--- config.mk ---
export PLATFORM = asap7
export DESIGN_NAME = multicycle_controller
export DESIGN_NICKNAME = d
export VERILOG_FILES = /design/src/rtl/multicycle_controller.sv
export SDC_FILE = /design/constraint.sdc
export NUM_CORES = 1
export LEC_CHECK = 0
export BUFFER_PORTS_ARGS = -buffer_cell BUFx2_ASAP7_75t_R
export CAP_MARGIN = 20
export CORE_MARGIN = 3
export CORE_UTILIZATION = 44
export CORNER = TC
export DETAILED_ROUTE_END_ITERATION = 16
export GPL_TIMING_DRIVEN = 0
export MAX_ROUTING_LAYER = M5
export PLACE_DENSITY_LB_ADDON = 0.2
export SLEW_MARGIN = 20
export SYNTH_ARGS = -nofsm -noshare
export SYNTH_HDL_FRONTEND = slang
export SYNTH_SLANG_ARGS = --single-unit
--- constraint.sdc ---
# times in ps, capacitances in fF
create_clock -name clk -period 515 [get_ports clk]
set_clock_uncertainty 5 [all_clocks]
set_input_delay 77.25 -clock clk [delete_from_list [all_inputs] [get_ports clk]]
set_output_delay 77.25 -clock clk [all_outputs]
set_load 2 [all_outputs]
--- src/rtl/multicycle_controller.sv ---
// Multicycle RV32I control FSM: shared-memory handshake, ALU decode and sticky illegal-opcode trap.
// Optional retire counter is built when CTRL_RETIRE_CNT_EN is defined.
module multicycle_controller #(
    parameter int unsigned ALU_CTRL_W = 3,
    parameter int unsigned CNT_W      = 32
) (
    input  logic                  clk,
    input  logic                  rst_n,
    input  logic [6:0]            opcode,
    input  logic [2:0]            funct3,
    input  logic                  funct7_5,
    input  logic                  Zero,
    input  logic                  mem_ready,
    output logic                  MemReq,
    output logic                  MemWrite,
    output logic                  AdrSrc,
    output logic                  IRWrite,
    output logic                  PCWrite,
    output logic                  RegWrite,
    output logic [1:0]            ALUSrcA,
    output logic [1:0]            ALUSrcB,
    output logic [1:0]            ResultSrc,
    output logic [1:0]            ImmSrc,
    output logic [ALU_CTRL_W-1:0] ALUControl,
    output logic                  illegal
`ifdef CTRL_RETIRE_CNT_EN
    ,
    output logic [CNT_W-1:0]      retire_cnt
`endif
);

    localparam logic [6:0] OP_LOAD   = 7'b0000011;
    localparam logic [6:0] OP_STORE  = 7'b0100011;
    localparam logic [6:0] OP_RTYPE  = 7'b0110011;
    localparam logic [6:0] OP_ITYPE  = 7'b0010011;
    localparam logic [6:0] OP_JAL    = 7'b1101111;
    localparam logic [6:0] OP_BRANCH = 7'b1100011;

    localparam logic [3:0] ALU_ADD  = 4'd0;
    localparam logic [3:0] ALU_SUB  = 4'd1;
    localparam logic [3:0] ALU_AND  = 4'd2;
    localparam logic [3:0] ALU_OR   = 4'd3;
    localparam logic [3:0] ALU_XOR  = 4'd4;
    localparam logic [3:0] ALU_SLT  = 4'd5;
    localparam logic [3:0] ALU_SLL  = 4'd6;
    localparam logic [3:0] ALU_SRL  = 4'd7;
    localparam logic [3:0] ALU_SRA  = 4'd8;
    localparam logic [3:0] ALU_SLTU = 4'd9;

    localparam bit WIDE_ALU = (ALU_CTRL_W == 4);

    if (ALU_CTRL_W != 3 && ALU_CTRL_W != 4) begin : g_bad_alu_w
        $error("multicycle_controller: ALU_CTRL_W must be 3 or 4");
    end
    if (CNT_W == 0) begin : g_bad_cnt_w
        $error("multicycle_controller: CNT_W must be at least 1");
    end

    typedef enum logic [3:0] {
        S_FETCH, S_DECODE, S_MEMADR, S_MEMREAD, S_MEMWB, S_MEMWRITE,
        S_EXECUTER, S_EXECUTEI, S_ALUWB, S_JAL, S_BEQ, S_TRAP
    } state_e;

    state_e     state_q, state_d;
    logic       illegal_q, illegal_d;
    logic       mem_req, mem_wr, adr_src, ir_wr, pc_wr, reg_wr;
    logic [1:0] src_a, src_b, res_src, alu_op, imm_src;
    logic [3:0] alu_full;

    // State and sticky trap flag
    always_ff @(posedge clk or negedge rst_n) begin
        if (!rst_n) begin
            state_q   <= S_FETCH;
            illegal_q <= 1'b0;
        end else begin
            state_q   <= state_d;
            illegal_q <= illegal_d;
        end
    end

    assign illegal_d = illegal_q | (state_d == S_TRAP);

    // Next state and per-state datapath controls
    always_comb begin
        state_d = state_q;
        mem_req = 1'b0;
        mem_wr  = 1'b0;
        adr_src = 1'b0;
        ir_wr   = 1'b0;
        pc_wr   = 1'b0;
        reg_wr  = 1'b0;
        src_a   = 2'b00;
        src_b   = 2'b00;
        res_src = 2'b00;
        alu_op  = 2'b00;
        case (state_q)
            S_FETCH: begin
                mem_req = 1'b1;
                src_b   = 2'b10;
                res_src = 2'b10;
                if (mem_ready) begin
                    ir_wr   = 1'b1;
                    pc_wr   = 1'b1;
                    state_d = S_DECODE;
                end
            end
            S_DECODE: begin
                src_a = 2'b01;
                src_b = 2'b01;
                case (opcode)
                    OP_LOAD, OP_STORE: state_d = S_MEMADR;
                    OP_RTYPE:          state_d = S_EXECUTER;
                    OP_ITYPE:          state_d = S_EXECUTEI;
                    OP_JAL:            state_d = S_JAL;
                    OP_BRANCH:         state_d = S_BEQ;
                    default:           state_d = S_TRAP;
                endcase
            end
            S_MEMADR: begin
                src_a   = 2'b10;
                src_b   = 2'b01;
                state_d = opcode[5] ? S_MEMWRITE : S_MEMREAD;
            end
            S_MEMREAD: begin
                mem_req = 1'b1;
                adr_src = 1'b1;
                if (mem_ready) state_d = S_MEMWB;
            end
            S_MEMWB: begin
                res_src = 2'b01;
                reg_wr  = 1'b1;
                state_d = S_FETCH;
            end
            S_MEMWRITE: begin
                mem_req = 1'b1;
                mem_wr  = 1'b1;
                adr_src = 1'b1;
                if (mem_ready) state_d = S_FETCH;
            end
            S_EXECUTER: begin
                src_a   = 2'b10;
                alu_op  = 2'b10;
                state_d = S_ALUWB;
            end
            S_EXECUTEI: begin
                src_a   = 2'b10;
                src_b   = 2'b01;
                alu_op  = 2'b10;
                state_d = S_ALUWB;
            end
            S_ALUWB: begin
                reg_wr  = 1'b1;
                state_d = S_FETCH;
            end
            S_JAL: begin
                src_a   = 2'b01;
                src_b   = 2'b10;
                pc_wr   = 1'b1;
                state_d = S_ALUWB;
            end
            S_BEQ: begin
                src_a   = 2'b10;
                alu_op  = 2'b01;
                pc_wr   = Zero;
                state_d = S_FETCH;
            end
            S_TRAP: state_d = S_TRAP;
            default: state_d = S_FETCH;
        endcase
    end

    // Immediate format straight from the instruction register opcode
    always_comb begin
        imm_src = 2'b00;
        case (opcode)
            OP_STORE:  imm_src = 2'b01;
            OP_BRANCH: imm_src = 2'b10;
            OP_JAL:    imm_src = 2'b11;
            default:   imm_src = 2'b00;
        endcase
    end

    // ALU decode; the narrow build falls back to add for ops it cannot encode
    always_comb begin
        alu_full = ALU_ADD;
        case (alu_op)
            2'b01: alu_full = ALU_SUB;
            2'b10: begin
                case (funct3)
                    3'b000: alu_full = (opcode[5] && funct7_5) ? ALU_SUB : ALU_ADD;
                    3'b010: alu_full = ALU_SLT;
                    3'b110: alu_full = ALU_OR;
                    3'b111: alu_full = ALU_AND;
                    3'b100: alu_full = WIDE_ALU ? ALU_XOR : ALU_ADD;
                    3'b001: alu_full = WIDE_ALU ? ALU_SLL : ALU_ADD;
                    3'b101: alu_full = WIDE_ALU ? (funct7_5 ? ALU_SRA : ALU_SRL) : ALU_ADD;
                    3'b011: alu_full = WIDE_ALU ? ALU_SLTU : ALU_ADD;
                endcase
            end
            default: alu_full = ALU_ADD;
        endcase
    end

    // Everything is forced low while reset is held, even though the state sits in FETCH
    assign MemReq     = rst_n & mem_req;
    assign MemWrite   = rst_n & mem_wr;
    assign AdrSrc     = rst_n & adr_src;
    assign IRWrite    = rst_n & ir_wr;
    assign PCWrite    = rst_n & pc_wr;
    assign RegWrite   = rst_n & reg_wr;
    assign ALUSrcA    = rst_n ? src_a   : 2'b00;
    assign ALUSrcB    = rst_n ? src_b   : 2'b00;
    assign ResultSrc  = rst_n ? res_src : 2'b00;
    assign ImmSrc     = rst_n ? imm_src : 2'b00;
    assign ALUControl = rst_n ? ALU_CTRL_W'(alu_full) : '0;
    assign illegal    = illegal_q;

`ifdef CTRL_RETIRE_CNT_EN
    logic [CNT_W-1:0] retire_q;
    logic             retire_c;

    // An instruction retires on the edge that returns the FSM to FETCH
    assign retire_c = (state_d == S_FETCH) &&
                      (state_q == S_MEMWB || state_q == S_MEMWRITE ||
                       state_q == S_ALUWB || state_q == S_BEQ);

    always_ff @(posedge clk or negedge rst_n) begin
        if (!rst_n) begin
            retire_q <= '0;
        end else if (retire_c) begin
            retire_q <= retire_q + CNT_W'(1);
        end
    end

    assign retire_cnt = retire_q;
`endif

endmodule

# Word-level counts from Yosys, hierarchy flattened
# Cells that the tools add are included.
word_totals:
  word_cells: 76
  out_inout_bits: 18
  regBits: 5
classes:
  reduce_logical: 14
  bitwise_logic: 7
  n_eq_ne: 27
  mux: 26
op_table:
  columns: ["operator", "n"]
  rows:
  - ["4-bit case mux with 7 select lines", 1]
  - ["4-bit == test (second input constant)", 5]
  - ["4-bit case mux with 5 select lines", 1]
  - ["4-bit by 3-bit == test with 1-bit output (second input constant)", 4]
  - ["2-bit case mux with 2 select lines", 4]
  - ["3-bit case mux with 5 select lines", 1]
  - ["7-bit by 6-bit == test with 1-bit output (second input constant)", 2]
  - ["7-bit == test (second input constant)", 2]
  - ["3-bit == test (second input constant)", 4]
  - ["4-bit two-way mux", 3]
  - ["2-bit OR reduction", 6]
  - ["3-bit OR reduction", 3]
  - ["4-bit by 2-bit == test with 1-bit output (second input constant)", 2]
  - ["2-bit two-way mux", 4]
  - ["4-bit OR reduction", 2]
  - ["7-bit by 2-bit == test with 1-bit output (second input constant)", 1]
  - ["7-bit by 5-bit == test with 1-bit output (second input constant)", 1]
  - ["1-bit two-way mux", 7]
  - ["1-bit bitwise AND", 6]
  - ["3-bit by 2-bit == test with 1-bit output (second input constant)", 2]
  - ["3-bit two-way mux", 2]
  - ["2-bit case mux with 3 select lines", 1]
  - ["3-bit case mux with 2 select lines", 1]
  - ["4-bit by 1-bit == test with 1-bit output (second input constant)", 1]
  - ["other kinds (8)", 8]

# Logic depth before layout (Yosys ltp)
logic_depth:
  ltp_word: 6
  mapped_depth: 6
  ltp_nobuf: 5

# Worst setup path after synthesis
# OpenSTA, ideal clock, no wires.
synth_path:
  path_type: "register -> output"
  start: "register state_q[1]"
  end: "output port MemReq"
  slack_ps: 219.0
  stages_incl_launch_ff: 5
  path_buffers: 1
  required_ps: 432.8
  arrival_time_ps: 213.8
  cell_sequence: "DFFASRHQNx1 > BUFx2 > XOR2x2 > AND4x1 > OR2x2"
synth_between:
  elab_chain_len: 4
  word_cells_on_any_way: 6
  classes_between: "eq/ne: 2; mux: 1; bitwise: 1; reduce/logical: 2"
synth_rtl:
  columns: ["element", "line", "source"]
  rows:
  - ["from (decl)", "64", "state_e state_q, state_d;"]
  - ["from (signal assigned)", "76", "state_q <= state_d;"]
  - ["4-bit by 3-bit == test with 1-bit output (tied with other cells)", "96", "case (state_q)"]
  - ["3-bit OR reduction (no source line) (*)", null, null]
  - ["1-bit two-way mux (*)", "96", null]
  - ["1-bit bitwise AND (*)", "205", "assign MemReq = rst_n & mem_req;"]
  - ["to (decl)", "14", "output logic MemReq,"]
# Every way passes the cells marked *; elsewhere a longest branch is shown, timed or not.

# Worst setup path after layout
# Ends and elaborated chain as after synthesis.

==> results.tsv <==
stage	metric	value	unit
worst_setup_path	rr_worst_depth	5	
sta	fmax	2840	MHz
grt	grt_pass1_wl	448	microns
layout	synthToLayoutAreaGrowth	36.6	%
worst_setup_path	cp.depth	5	
die	fp.dieW	10.8	microns
sta	setup_viol	0	
place	port_buffers	32	
worst_setup_path	max_stage_delay	77	ps
clock_network	cts.sinks	5	
layout	diodes	0	
die	core_area	20.5	sq um
power	power_leakage	14.3	nW
flow_run	drv_cap	0	
clock_network	cts-root-buf	BUFx2	
layout	finish.utilization	67.8	%
power	peakVddDrop	0.00146	V
synth	yosys_warnings	1	
worst_setup_path	path_common_cell	BUFx2	
synth	synth.cell_area	10.2	sq um
detailed_routing	drt_wl_total	305	microns
detailed_routing	route.detailed.drc	0	
die	die_h	10.8	microns
die	io_pins	33	
worst_setup_path	worstPathArrival	270	ps
clock_network	ctsResizeCount	0	
synth	synth_area_leaders	DFFASRHQNx1 (19%), AND3x1 (8.6%), AND4x1 (7.0%)	
place	gp_congestion	0.521	
synth	async_flop_share	100	%
worst_setup_path	crit_chain	BUFx2 > XOR2x2 > AND4x1 > OR2x2 > BUFx2	
worst_hold_path	hold_class	in2async	
sta	min_period	353	ps
die	placementRows	16	
worst_setup_path	crit_type	reg2out	
sta	tightest_slew	55.7	ps
sta	hold_viol_final	0	
worst_setup_path	endpoint_kind	output pin	
worst_setup_path	slowest_stage	DFFASRHQNx1	
place	dp_hpwl	263	microns
detailed_routing	ant_nets	0	
worst_setup_path	critical_path_required	433	ps
clock_network	cts_tree	done	
sta	setup_tns	0	ps
clock_network	cts.clk_slew.worst_paths	12	ps
worst_setup_path	cp_top_family	flip-flops	
synth	synth.yosys.seq_area_share	18.6	%
layout	drive_gt1_share	47.4	%
sta	slew_viol_final	0	
synth	synth_top_area_share	18.6	%
clock_network	clk_latency	36	ps
layout	nNetsFinal	149	
sta	rsz0062_at_grt	no	
die	start_util	49.6	%
detailed_routing	vias_per_cell	5.92	
status	status	finished clean	
synth	avgSynthCellArea	0.110	sq um
detailed_routing	num_vias	976	
worst_setup_path	cp-start-kind	register	
detailed_routing	first_pass_iters	4	
sta	fin_crit_sh	68.5	%
die	fp.dieArea	117	sq um
grt	grt.total_usage	4.02	%
detailed_routing	drtIter0Drc	16	
synth	syn_inst	93	
clock_network	cts_setup_buffers	0	
sta	relSlewSlack	82.6	%
synth	ys_ff_latch	5	
synth	yosys.area.top_type	DFFASRHQNx1	
clock_network	clockBufferDepth	2	
clock_network	cts_buffers	3	
grt	grt_max_degree	12	
worst_setup_path	critPathBufInv	2	
grt	grt_pass1_vias	887	
synth	ys.flop_type	DFFASRHQNx1	
power	power.density	1960	nW/um^2
clock_network	hold_buffers	0	
clock_network	htreeDepth	1	
grt	grt_remaining_overflow	0	
synth	synth_cell_type_count	25	
worst_setup_path	worstPathMaxFanout	10	
detailed_routing	avgRoutedWirePerCell	1.85	microns
[flip-flops by register name, summed over array words and instances, names as in the netlist]
| register | cells |
|---|---|
| illegal | 1 |
| state_q | 4 |
[metrics by stage]
step	hold WS (ps)	cells	worst slack, ps	total power, mW	cell area (sq um)
after global placement	54.7	161	203	0.0149	13.6
after CTS	36.0	165	161	0.0274	13.9
after floorplan	51.1	97	219	0.0118	10.4
after global routing	35.0	165	153	0.0284	13.9
after detailed placement	56.5	161	202	0.0150	13.6
final	36.0	165	162	0.0273	13.9
[final timing paths]
| kind | from | slack, ps | end |
|---|---|---|---|
| setup / recovery | state_q[1]$_DFF_PN0_ | 162 | MemReq |
| hold / removal | rst_n | 36 | state_q[1]$_DFF_PN0_ |
| hold reg to reg | illegal$_DFF_PN0_ | 55 | illegal$_DFF_PN0_ |
| setup reg to reg | state_q[1]$_DFF_PN0_ | 251 | illegal$_DFF_PN0_ |
| min in group clk | illegal$_DFF_PN0_ | 55 | illegal$_DFF_PN0_ |
| max in group asynchronous | rst_n | 457 | illegal$_DFF_PN0_ |
[cell usage after synthesis, types with 2 or more instances]
library cell	n
AO21x1	6
OA211x2	2
BUFx2	4
NOR2x1	2
XOR2x2	2
XNOR2x2	3
DFFASRHQNx1	5
INVx1	11
AND2x2	7
AND5x1	3
AND4x1	7
AND3x1	10
OR3x1	6
OR4x1	5
OR2x2	3
OA21x2	3
NAND2x1	6
[logic make-up (layout without fill, tap and decap cells)]
| family | after synthesis | in the layout | share of synthesized area, % |
|---|---|---|---|
| AOI/OAI and AO/OA | 14 | 14 | 14.2 |
| xor gates and xnor gates | 5 | 5 | 7.87 |
| buffers and inverters | 17 | 53 | 9.87 |
| DFF | 5 | 5 | 18.6 |
| other | 1 | 5 | 0.429 |
| and+or+nand+nor | 51 | 51 | 49.1 |
[layer usage]
layer	global-route usage [%]	wire length, microns	vias to the layer above
M7	-	0	-
M6	-	0	0
M5	1.03	10	0
M4	3.66	64	12
M3	5.27	129	60
M2	5.45	100	497
M1	-	-	407
[power by group]
part	internal, mW	total (mW)	switching, mW
Sequential	0.00914	0.00914	0
Clock	0.00776	0.0124	0.00468
Combinational	0.00267	0.00573	0.00305
Total	0.0196	0.0273	0.00773
[area by class of cell]
| class | instances | area, sq um |
|---|---|---|
| timing repair buffer | 32 | 2.33 |
| clock buffer | 4 | 0.292 |
| multi-input combinational | 70 | 7.25 |
| fill | 142 | 6.60 |
| tap | 32 | 0.933 |
| sequential | 5 | 1.90 |
| buffer | 6 | 0.525 |
| tie | 5 | 0.219 |
| inverter | 11 | 0.481 |
[cells in the final DEF, fill, tap and decap left out]
| cell type | instances |
|---|---|
| BUFx2 | 40 |
| INVx1 | 11 |
| AND3x1 | 10 |
| AND4x1 | 7 |
| AND2x2 | 7 |
| NAND2x1 | 6 |
| OR3x1 | 6 |
| AO21x1 | 6 |
| OR4x1 | 5 |
| DFFASRHQNx1 | 5 |
| TIEHIx1 | 5 |
| OA21x2 | 3 |
| XNOR2x2 | 3 |
| OR2x2 | 3 |
| AND5x1 | 3 |
| OA211x2 | 2 |
| NOR2x1 | 2 |
| XOR2x2 | 2 |
| BUFx6f | 1 |
| BUFx3 | 1 |
| OAI21x1 | 1 |
| AO32x1 | 1 |
| NAND3x1 | 1 |
| AND5x2 | 1 |
| AOI22x1 | 1 |
Note: power is estimated with default switching activity, not from simulation.
